$ cat config.mk
export PLATFORM = ihp-sg13g2
export DESIGN_NAME = sad_min_search
export DESIGN_NICKNAME = d
export VERILOG_FILES = /design/src/rtl/me_pkg.sv /design/src/rtl/sad_row8.sv /design/src/rtl/sad_min_search.sv
export SDC_FILE = /design/constraint.sdc
export NUM_CORES = 2
export LEC_CHECK = 0
export ABC_AREA = 1
export BUFFER_PORTS_ARGS = -buffer_cell sg13g2_buf_2
export CAP_MARGIN = 5
export CORE_MARGIN = 20
export CORE_UTILIZATION = 53
export DETAILED_ROUTE_END_ITERATION = 7
export GPL_TIMING_DRIVEN = 1
export PLACE_DENSITY_LB_ADDON = 0.15
export SETUP_SLACK_MARGIN = 0.5
export SYNTH_ARGS = -nofsm -noshare
export SYNTH_HDL_FRONTEND = slang
export SYNTH_SLANG_ARGS = --single-unit
$ cat constraint.sdc
create_clock -name clk -period 5.3 [get_ports clk]
set_clock_uncertainty 0.1 [all_clocks]
set_input_delay 0.265 -clock clk [delete_from_list [all_inputs] [get_ports clk]]
set_output_delay 0.265 -clock clk [all_outputs]
set_load 0.01 [all_outputs]
$ cat src/rtl/me_pkg.sv
// me_pkg: shared constants and types for the motion-estimation SAD search.
//   PIX_W    - bits per pixel
//   BLK_PIX  - pixels per 8x8 block
//   BLK_W    - packed block width (pixel i at bits [8i+7:8i])
//   ROW_W    - width of one 8-pixel row SAD (8 x 255 = 2040)
//   SAD_W    - width of a full block SAD (64 x 255 = 16320)
//   SAD_INIT - starting value of the running minimum
//   me_state_e - search controller states
package me_pkg;

  localparam int PIX_W   = 8;
  localparam int BLK_PIX = 64;
  localparam int BLK_W   = BLK_PIX * PIX_W;
  localparam int ROW_W   = 11;
  localparam int SAD_W   = 14;

  localparam logic [SAD_W-1:0] SAD_INIT = 14'd16383;

  typedef enum logic [1:0] {
    IDLE,
    SEARCH,
    DRAIN,
    DONE
  } me_state_e;

endpackage

$ cat src/rtl/sad_row8.sv
// sad_row8: one row slice of the SAD datapath.
//   clk       - clock
//   en_i      - pipeline enable; low holds both stages
//   cur_row_i - 8 current-block pixels, pixel j at bits [8j+7:8j]
//   ref_row_i - 8 candidate pixels, same packing
//   row_sum_o - registered sum of the 8 absolute differences (two cycles)
// Data registers carry no reset: their meaning is qualified by the valid
// pipeline held in the top level.
module sad_row8
  import me_pkg::*;
(
  input  logic                 clk,
  input  logic                 en_i,
  input  logic [8*PIX_W-1:0]   cur_row_i,
  input  logic [8*PIX_W-1:0]   ref_row_i,
  output logic [ROW_W-1:0]     row_sum_o
);

  function automatic logic [PIX_W-1:0] abs_diff(input logic [PIX_W-1:0] a,
                                                input logic [PIX_W-1:0] b);
    return (a >= b) ? (a - b) : (b - a);
  endfunction

  logic [PIX_W-1:0] ad_p1 [8];
  logic [ROW_W-1:0] row_acc;
  logic [ROW_W-1:0] sum_p2;

  // ---- stage 1: per-pixel absolute difference
  always_ff @(posedge clk) begin
    if (en_i) begin
      for (int j = 0; j < 8; j++) begin
        ad_p1[j] <= abs_diff(cur_row_i[j*PIX_W +: PIX_W], ref_row_i[j*PIX_W +: PIX_W]);
      end
    end
  end

  always_comb begin
    row_acc = '0;
    for (int j = 0; j < 8; j++) begin
      row_acc = row_acc + ROW_W'(ad_p1[j]);
    end
  end

  // ---- stage 2: row sum
  always_ff @(posedge clk) begin
    if (en_i) sum_p2 <= row_acc;
  end

  assign row_sum_o = sum_p2;

endmodule

$ cat src/rtl/sad_min_search.sv
// sad_min_search: full-search minimum-SAD matcher for one 8x8 current block.
//   clk, rst (async, active-low), en (global freeze when low)
//   cur_valid/cur_ready/cur_block  - current block handshake (ready only in IDLE)
//   ref_valid/ref_ready/ref_block  - candidate stream, ref_mv_x/ref_mv_y tag
//   best_sad, best_mv_x, best_mv_y - running minimum and its vector
//   busy  - SEARCH or DRAIN;  done - one-cycle result pulse (DONE state)
// Optional macro SAD_EARLY_EXIT_EN: stop accepting candidates once a zero
// SAD has been recorded as the best match.
module sad_min_search
  import me_pkg::*;
#(
  parameter int CAND_NUM = 289,
  parameter int MV_W     = 6
) (
  input  logic                    clk,
  input  logic                    rst,
  input  logic                    en,
  input  logic                    cur_valid,
  output logic                    cur_ready,
  input  logic [BLK_W-1:0]        cur_block,
  input  logic                    ref_valid,
  output logic                    ref_ready,
  input  logic [BLK_W-1:0]        ref_block,
  input  logic signed [MV_W-1:0]  ref_mv_x,
  input  logic signed [MV_W-1:0]  ref_mv_y,
  output logic [SAD_W-1:0]        best_sad,
  output logic signed [MV_W-1:0]  best_mv_x,
  output logic signed [MV_W-1:0]  best_mv_y,
  output logic                    busy,
  output logic                    done
);

  localparam int CNT_W = $clog2(CAND_NUM + 1);
  localparam logic [CNT_W-1:0] LAST_IDX = CNT_W'(CAND_NUM - 1);
  localparam logic [CNT_W-1:0] CAND_CNT = CNT_W'(CAND_NUM);

`ifdef SAD_EARLY_EXIT_EN
  localparam bit EARLY_EXIT = 1'b1;
`else
  localparam bit EARLY_EXIT = 1'b0;
`endif

  me_state_e              state_q, state_d;
  logic [CNT_W-1:0]       cnt_q, cnt_d;
  logic [SAD_W-1:0]       best_sad_q, best_sad_d;
  logic signed [MV_W-1:0] best_mv_x_q, best_mv_x_d;
  logic signed [MV_W-1:0] best_mv_y_q, best_mv_y_d;
  logic [BLK_W-1:0]       cur_q;

  logic                   vld_p1, vld_p2, vld_p3;
  logic signed [MV_W-1:0] mv_x_p1, mv_x_p2, mv_x_p3;
  logic signed [MV_W-1:0] mv_y_p1, mv_y_p2, mv_y_p3;
  logic [ROW_W-1:0]       row_sum_p2 [8];
  logic [SAD_W-1:0]       total_d, total_p3;
  logic                   better;

  // ---- stages 1 and 2: row abs-diff and row sums
  for (genvar r = 0; r < 8; r++) begin : g_row
    sad_row8 u_row (
      .clk       (clk),
      .en_i      (en),
      .cur_row_i (cur_q[r*8*PIX_W +: 8*PIX_W]),
      .ref_row_i (ref_block[r*8*PIX_W +: 8*PIX_W]),
      .row_sum_o (row_sum_p2[r])
    );
  end

  always_comb begin
    total_d = '0;
    for (int r = 0; r < 8; r++) begin
      total_d = total_d + SAD_W'(row_sum_p2[r]);
    end
  end

  // Strict compare: ties keep the earlier candidate.
  assign better = vld_p3 && (total_p3 < best_sad_q);

  always_comb begin
    state_d     = state_q;
    cnt_d       = cnt_q;
    best_sad_d  = best_sad_q;
    best_mv_x_d = best_mv_x_q;
    best_mv_y_d = best_mv_y_q;
    cur_ready   = (state_q == IDLE);
    ref_ready   = (state_q == SEARCH) && (cnt_q < CAND_CNT);
    busy        = (state_q == SEARCH) || (state_q == DRAIN);
    done        = (state_q == DONE);

    if (better) begin
      best_sad_d  = total_p3;
      best_mv_x_d = mv_x_p3;
      best_mv_y_d = mv_y_p3;
    end

    case (state_q)
      IDLE: begin
        if (cur_valid) begin
          state_d    = SEARCH;
          cnt_d      = '0;
          best_sad_d = SAD_INIT;
        end
      end
      SEARCH: begin
        if (ref_valid && ref_ready) begin
          cnt_d = cnt_q + 1'b1;
          if (cnt_q == LAST_IDX) state_d = DRAIN;
        end
        // A zero SAD cannot be beaten, so remaining candidates are pointless.
        if (EARLY_EXIT && better && (total_p3 == '0)) state_d = DRAIN;
      end
      DRAIN: begin
        if (!(vld_p1 || vld_p2 || vld_p3)) state_d = DONE;
      end
      DONE: begin
        state_d = IDLE;
      end
      default: state_d = IDLE;
    endcase
  end

  always_ff @(posedge clk or negedge rst) begin
    if (!rst) begin
      state_q     <= IDLE;
      cnt_q       <= '0;
      best_sad_q  <= SAD_INIT;
      best_mv_x_q <= '0;
      best_mv_y_q <= '0;
      vld_p1      <= 1'b0;
      vld_p2      <= 1'b0;
      vld_p3      <= 1'b0;
    end else if (en) begin
      state_q     <= state_d;
      cnt_q       <= cnt_d;
      best_sad_q  <= best_sad_d;
      best_mv_x_q <= best_mv_x_d;
      best_mv_y_q <= best_mv_y_d;
      vld_p1      <= ref_valid && ref_ready;
      vld_p2      <= vld_p1;
      vld_p3      <= vld_p2;
    end
  end

  always_ff @(posedge clk) begin
    if (en) begin
      if ((state_q == IDLE) && cur_valid) cur_q <= cur_block;
      mv_x_p1  <= ref_mv_x;
      mv_y_p1  <= ref_mv_y;
      mv_x_p2  <= mv_x_p1;
      mv_y_p2  <= mv_y_p1;
      // ---- stage 3: block total
      mv_x_p3  <= mv_x_p2;
      mv_y_p3  <= mv_y_p2;
      total_p3 <= total_d;
    end
  end

  assign best_sad  = best_sad_q;
  assign best_mv_x = best_mv_x_q;
  assign best_mv_y = best_mv_y_q;

endmodule

; ---- After elaboration in Yosys (flattened, before gate mapping)
; Memory sizes are Yosys's and may differ from the RTL's.
; Index checks and enable logic that the tools add are counted.
[word_totals]
ff_bits = 690
memories = 8
wordCells = 388
latchBits = 0
mem_bits_rw = 512
mem_bits_ro = 0
out_inout_bits = 30
inputBits = 1041
[op_classes]
n_lt_le_gt_ge = 66
mul = 0
muxes = 77
bitwise_logic = 0
addsub = 192
n_div = 0
n_eq_ne = 8
reduce_logical = 13
shifts = 0
[memory_table]
columns = name, depth, word_bits, rd, rd_clocked_by_memory_dff, write_ports, line_no
row1 = g_row[0].u_row.ad_p1, 8, 8, 8, 0, 8, sad_row8.sv:24  ; logic [PIX_W-1:0] ad_p1 [8];
row2 = g_row[1].u_row.ad_p1, 8, 8, 8, 0, 8, sad_row8.sv:24
row3 = g_row[2].u_row.ad_p1, 8, 8, 8, 0, 8, sad_row8.sv:24
row4 = g_row[3].u_row.ad_p1, 8, 8, 8, 0, 8, sad_row8.sv:24
row5 = g_row[4].u_row.ad_p1, 8, 8, 8, 0, 8, sad_row8.sv:24
row6 = g_row[5].u_row.ad_p1, 8, 8, 8, 0, 8, sad_row8.sv:24
row7 = +2 memories, -, -, -, -, -, -
[op_table]
columns = cell, n
row1 = subtractor 8 bit, 128
row2 = adder 11 x 8 -> 11 bit, 48
row3 = greater-or-equal comparator 8 bit, 64
row4 = two-way mux 8 bit, 64
row5 = adder 8 x 8 -> 9 bit, 8
row6 = adder 14 x 11 -> 14 bit, 4
row7 = two-way mux 14 bit, 3
row8 = two-way mux 9 bit, 2
row9 = one-hot mux 9 bit (2 select lines), 1
row10 = adder 13 x 11 -> 14 bit, 1
row11 = less-than comparator 14 bit, 1
row12 = adder 12 x 11 -> 13 bit, 1
row13 = adder 11 x 11 -> 12 bit, 1
row14 = adder 9 x 1 -> 9 bit (second input constant), 1
row15 = == test 9 bit (second input constant), 1
row16 = less-than comparator 9 bit (second input constant), 1
row17 = two-way mux 2 bit, 4
row18 = one-hot mux 2 bit (4 select lines), 1
row19 = AND reduction 5 bit, 1
row20 = == test 2 bit (second input constant), 2
row21 = logical AND 1 bit, 4
row22 = inequality test 2 x 1 -> 1 bit (second input constant), 2
row23 = inequality test 2 bit (second input constant), 2
row24 = AND reduction 2 bit, 2
row25 = 6 further kinds, 9

; ---- Depth between registers and ports, before layout
; An unclocked memory read counts as a cell.
[logic_depth]
depth_word = 8
ltp_mapped = 40

; ---- Cells and area by module
; Synthesis repeated with hierarchy kept, for this count alone.
[hier_totals]
hier_cells = 12513
hier_area_um2 = 160038.9
[by_module_without_submodules]
columns = module, seq_area_each_um2, cells_each, area_each_um2, instances
row1 = sad_row8 at g_row[0].u_row ..., 3674.2, 1321, 14212.0, 7
row2 = sad_min_search, 29491.3, 1950, 46377.3, 1
row3 = sad_row8 at g_row[7].u_row, 3674.2, 1316, 14177.6, 1

; ---- Least setup slack after synthesis
; OpenSTA, ideal clock, no wires.
[synth_path]
kind = register to register
from = memory g_row[1].u_row.ad_p1[0][0]
to = register g_row[1].u_row.sum_p2[9]
setup_time_ps = 117
stages_incl_launch_ff = 35
arrival_time_ps = 2448
period_less_slack_ps = 2665
path_buffers = 6
path_slack_ps = 2635
path_cell_list = dfrbpq_1 > nand2_2 > o21ai_1 > nand2_2 > nand2_2 > nand2_2 > nand3_1 > buf_4 > nand3_1 > buf_2 > nand3_1 > nand3_1 > buf_4 > nand2_1 > nand2_2 > nand3_1 > nand3_1 > buf_2 > nand3_1 > buf_4 > nand3_1 > nand3_1 > nand2_2 > nand2_2 > nand3b_1 > buf_8 > nand2_2 > nand2_1 > nand2_2 > nand2_2 > nand2_2 > nand2_2 > nand3_1 > nand3_1 > nand2_2
[synth_lines]
columns = item, line_no
row1 = "start, declared", sad_row8.sv:24
row2 = "end signal, assigned", sad_row8.sv:46  ; if (en_i) sum_p2 <= row_acc;
row3 = "end, declared", sad_row8.sv:26  ; logic [ROW_W-1:0] sum_p2;

==> summary.txt <==
Run status
  – Status: finished with violations
  – Failing checks: max-fanout violations

Timing
  – Max Fclk: between 0.3 and 0.4 GHz
  – Fin crit period: ~3.0 ns
  – Relative slew slack: 0.432
  – Post-route setup TNS: 0 ns
  – Final Max Tran Viols: 0
  – Final Hold Vio Count: 0
  – Hold slack: about 0.13 ns
  – Slew @ Worst Pin: approximately 1.4 ns
  – RSZ-0062 raised after global routing: no
  – Max-fanout violation count: 1
  – Final setup vio count: 0
  – Tcrit/Tclk final: 0.566
  – Final WS setup: ~2.3 ns

Synth
  – Distinct cell type count after synthesis: 36
  – Gate Count Post-Synth: ~14000
  – Synth Warn #: 1
  – Mean Syn Cell Area: between 10 and 15 um2
  – Post-synthesis sequential element count: between 1000 and 1500
  – Register area share after synthesis: 0.347
  – Synthesized area: 170000 um2

Clock tree
  – TritonCTS clock tree: done
  – CTS max path bufs: 4
  – H-tree Lvls: 5
  – Worst skew pair latency: between 0.4 and 0.5 ns
  – Post-CTS sizing: 0
  – CTS root buffer: buf_16
  – CTS Buf Count: 200
  – Total clock sinks: 1202
  – Setup Buffers After CTS: 0
  – Clock transition at path regs: around 0.030 ns

Die
  – Tap Cells: 0
  – Die ar.: roughly 370000 um2
  – Starting density of the core: 0.536
  – Die Y-Extent: just over 600 um
  – Row count: 148
  – Core box area: about 320000 um2
  – Die extent in x: ~610 um
  – Ports: around 1100

Finish
  – Share of layout cells above drive strength 1: 0.110
  – Leading cell type in the layout, fill and taps excluded: nand2_1
  – Fin nets: 18051
  – Area growth, synth to finish: 21.6%
  – Post-layout util: 0.652
  – # fillers: 16467
  – Most frequent cells in the layout: nand2_1 (2319), inv_1 (2199), nor2_1 (1461), a21oi_1 (1335), o21ai_1 (1249)

Hold path
  – Min-delay worst type: input pin to flop
  – Hold path cells: 5
  – Hold EP: g_row[1].u_row.ad_p1[1][24]$_DFFE_PP_
  – HP Start: ref_block[120]

Setup path
  – Critical Path Fanout Max: 4
  – R2R Path Start: g_row[1].u_row.ad_p1[0][9]$_DFFE_PP_
  – Worst r2r dst: g_row[1].u_row.row_sum_o[8]$_DFFE_PP_
  – CP endpoint kind: flop
  – Slowest CP cell: dfrbpq_1
  – Top delay family on crit path: simple AND/OR/NAND/NOR gates
  – CP peak stage delay: between 0.2 and 0.25 ns
  – Worst Path Buf+Inv: 1
  – Crit path launch type: flop
  – Flop2flop setup slack: approximately 2.3 ns
  – Setup CP Type: flop to flop
  – Most frequent cell on the critical path: nand2_2
  – Req. time, crit path: 5.50 ns
  – Reg2Reg Depth: 26
  – Crit path arrival time: between 3 and 4 ns

Detailed routing
  – Routed vias: between 90000 and 100k
  – DRC viols: 0
  – Wirelength per Cell: 23.7 um
  – DR pass1 iterations: 5
  – Vias/cell: 5.53
  – Drt first-iter violations: just over 5000
  – Final wirelength: 404000 um
  – Detail Route Antenna Nets: 0

Global routing
  – Pin count of the biggest net entering global routing: 17
  – First-pass GRT wire length: about 600000 um
  – Vias in the first global route: a little over 90000
  – Initial antenna violation count: 12
  – Global route total overflow: 0
  – GRT Total Usage: 0.137

Placement
  – HPWL after DPL: 321000 um
  – Placer Congestion: slightly above 0.6
  – Input/output buffers: around 1100
  – Pre-CTS setup slack: 2.33 ns

Run
  – Max-Cap Viols: 0
-- sequential cells by signal, indices dropped and copies added (netlist names) --
signal,cells
cur_q,512
g_row.u_row.ad_p1,512
g_row.u_row.row_sum_o,88
best_sad,14
total_p3,14
cnt_q,9
best_mv_x,6
best_mv_y,6
mv_x_p1,6
mv_x_p2,6
mv_x_p3,6
mv_y_p1,6
mv_y_p2,6
mv_y_p3,6
state_q,2
vld_p1,1
vld_p2,1
vld_p3,1
-- Yosys cell counts --
| library cell | number | area (um2) |
|---|---|---|
| dfrbpq_1 | 1202 | 58900 |
| a221oi_1 | 128 | 1860 |
| buf_8 | 17 | 401 |
| and2_2 | 6 | 65.3 |
| inv_2 | 12 | 87.1 |
| buf_4 | 42 | 610 |
| buf_16 | 3 | 136 |
| a22oi_1 | 74 | 803 |
| dlygate4sd2_1 | 1 | 14.5 |
| nand2b_2 | 3 | 43.5 |
| nand4_1 | 5 | 54.4 |
| tiehi | 1 | 7.26 |
| or2_1 | 62 | 562 |
| or2_2 | 1 | 10.9 |
| buf_2 | 156 | 1420 |
| xnor2_1 | 558 | 8100 |
| o21ai_1 | 1249 | 11300 |
| nor2_1 | 1461 | 10600 |
| nand2_2 | 514 | 5600 |
| and2_1 | 123 | 1120 |
| nand3_1 | 884 | 8020 |
| mux2_1 | 207 | 3760 |
| a21oi_1 | 1335 | 12100 |
| nor2_2 | 3 | 32.7 |
| nor3_1 | 72 | 653 |
| nor2b_1 | 214 | 1940 |
| xor2_1 | 262 | 3800 |
| nor4_1 | 3 | 32.7 |
| nand3b_1 | 33 | 419 |
| a21o_1 | 103 | 1310 |
| inv_1 | 2199 | 12000 |
| and3_1 | 1 | 12.7 |
| nand2_1 | 2319 | 16800 |
| nand2b_1 | 347 | 3150 |
| a21oi_2 | 24 | 348 |
| buf_1 | 478 | 3470 |
-- layout make-up --
type | count | area, um2 | share of cell area
multi-input cells | 9991 | 92600 | 0.449
repair buffers | 2242 | 24800 | 0.120
inverters | 2211 | 12100 | 0.0585
diodes | 4 | 21.8 | 0.000106
clock buffers | 210 | 9530 | 0.0462
flip-flops and latches | 1202 | 58900 | 0.286
tie cells | 1162 | 8430 | 0.0409
-- what timing repair did --
action | in CTS | in global routing
hold buffers | 703 | 0
endpoints found under the hold margin | 705 | 0
endpoints found under the setup margin | 0 | 0
-- worst max-delay path by stage --
stage,start,to,depth (start not counted)
floorplan,g_row[1].u_row.ad_p1[0][0]$_DFFE_PP_,g_row[1].u_row.row_sum_o[9]$_DFFE_PP_,34
global placement,en,g_row[0].u_row.ad_p1[1][5]$_DFFE_PP_,15
detailed placement,en,g_row[0].u_row.ad_p1[1][3]$_DFFE_PP_,15
CTS,state_q[0]$_DFFE_PN0P_,cur_q[377]$_DFFE_PP_,9
global route,g_row[3].u_row.ad_p1[0][1]$_DFFE_PP_,g_row[3].u_row.row_sum_o[9]$_DFFE_PP_,28
finish,g_row[1].u_row.ad_p1[0][9]$_DFFE_PP_,g_row[1].u_row.row_sum_o[8]$_DFFE_PP_,26
-- worst register-to-register path, stage by stage (launching register included) --
cell      delay [ns]
dfrbpq_1        0.23
inv_1           0.06
nand2_2         0.04
nand2_2         0.05
xnor2_1         0.16
xnor2_1         0.14
xnor2_1         0.22
xnor2_1         0.15
nand2_1         0.11
nand3_1         0.07
nor2b_1         0.12
xnor2_1         0.14
xor2_1          0.13
nor2b_1         0.14
a21oi_2         0.10
o21ai_1         0.14
nand2_1         0.09
nand2_2         0.04
nand2_1         0.06
nand2_2         0.06
nand2_2         0.06
nand2_2         0.04
nand2_2         0.05
nand2_2         0.05
nor2_1          0.04
nand3b_1        0.20
o21ai_1         0.07
-- per-layer routing --
metal	part of all wire	wire [um]	vias to the layer above	track usage
Metal1	-	-	50067	-
Metal2	0.51	206000	41733	0.327
Metal3	0.44	178000	2227	0.223
Metal4	0.049	19900	33	0.00886
Metal5	0.00086	347	-	0
-- per-stage QoR --
stage	instance area, um2	cells
5_1_grt	206000	17022
3_5_place_dp	185000	16105
6_report	206000	17022
3_3_place_gp	185000	16105
2_1_floorplan	178000	15263
4_1_cts	206000	17018
-- kinds of logic after synthesis --
family / count (synthesis) / share of synthesized area
AOI/OAI and AO/OA: 2913 / 0.164
xor gates and xnor gates: 820 / 0.0702
buffers and inverters: 2908 / 0.107
DFF: 1202 / 0.347
muxes: 207 / 0.0222
other: 1 / 0.0000428
and+or+nand+nor: 6051 / 0.290
Power is not shown: default switching activity piles up to over one toggle a cycle in this logic, so the estimate is an artifact.
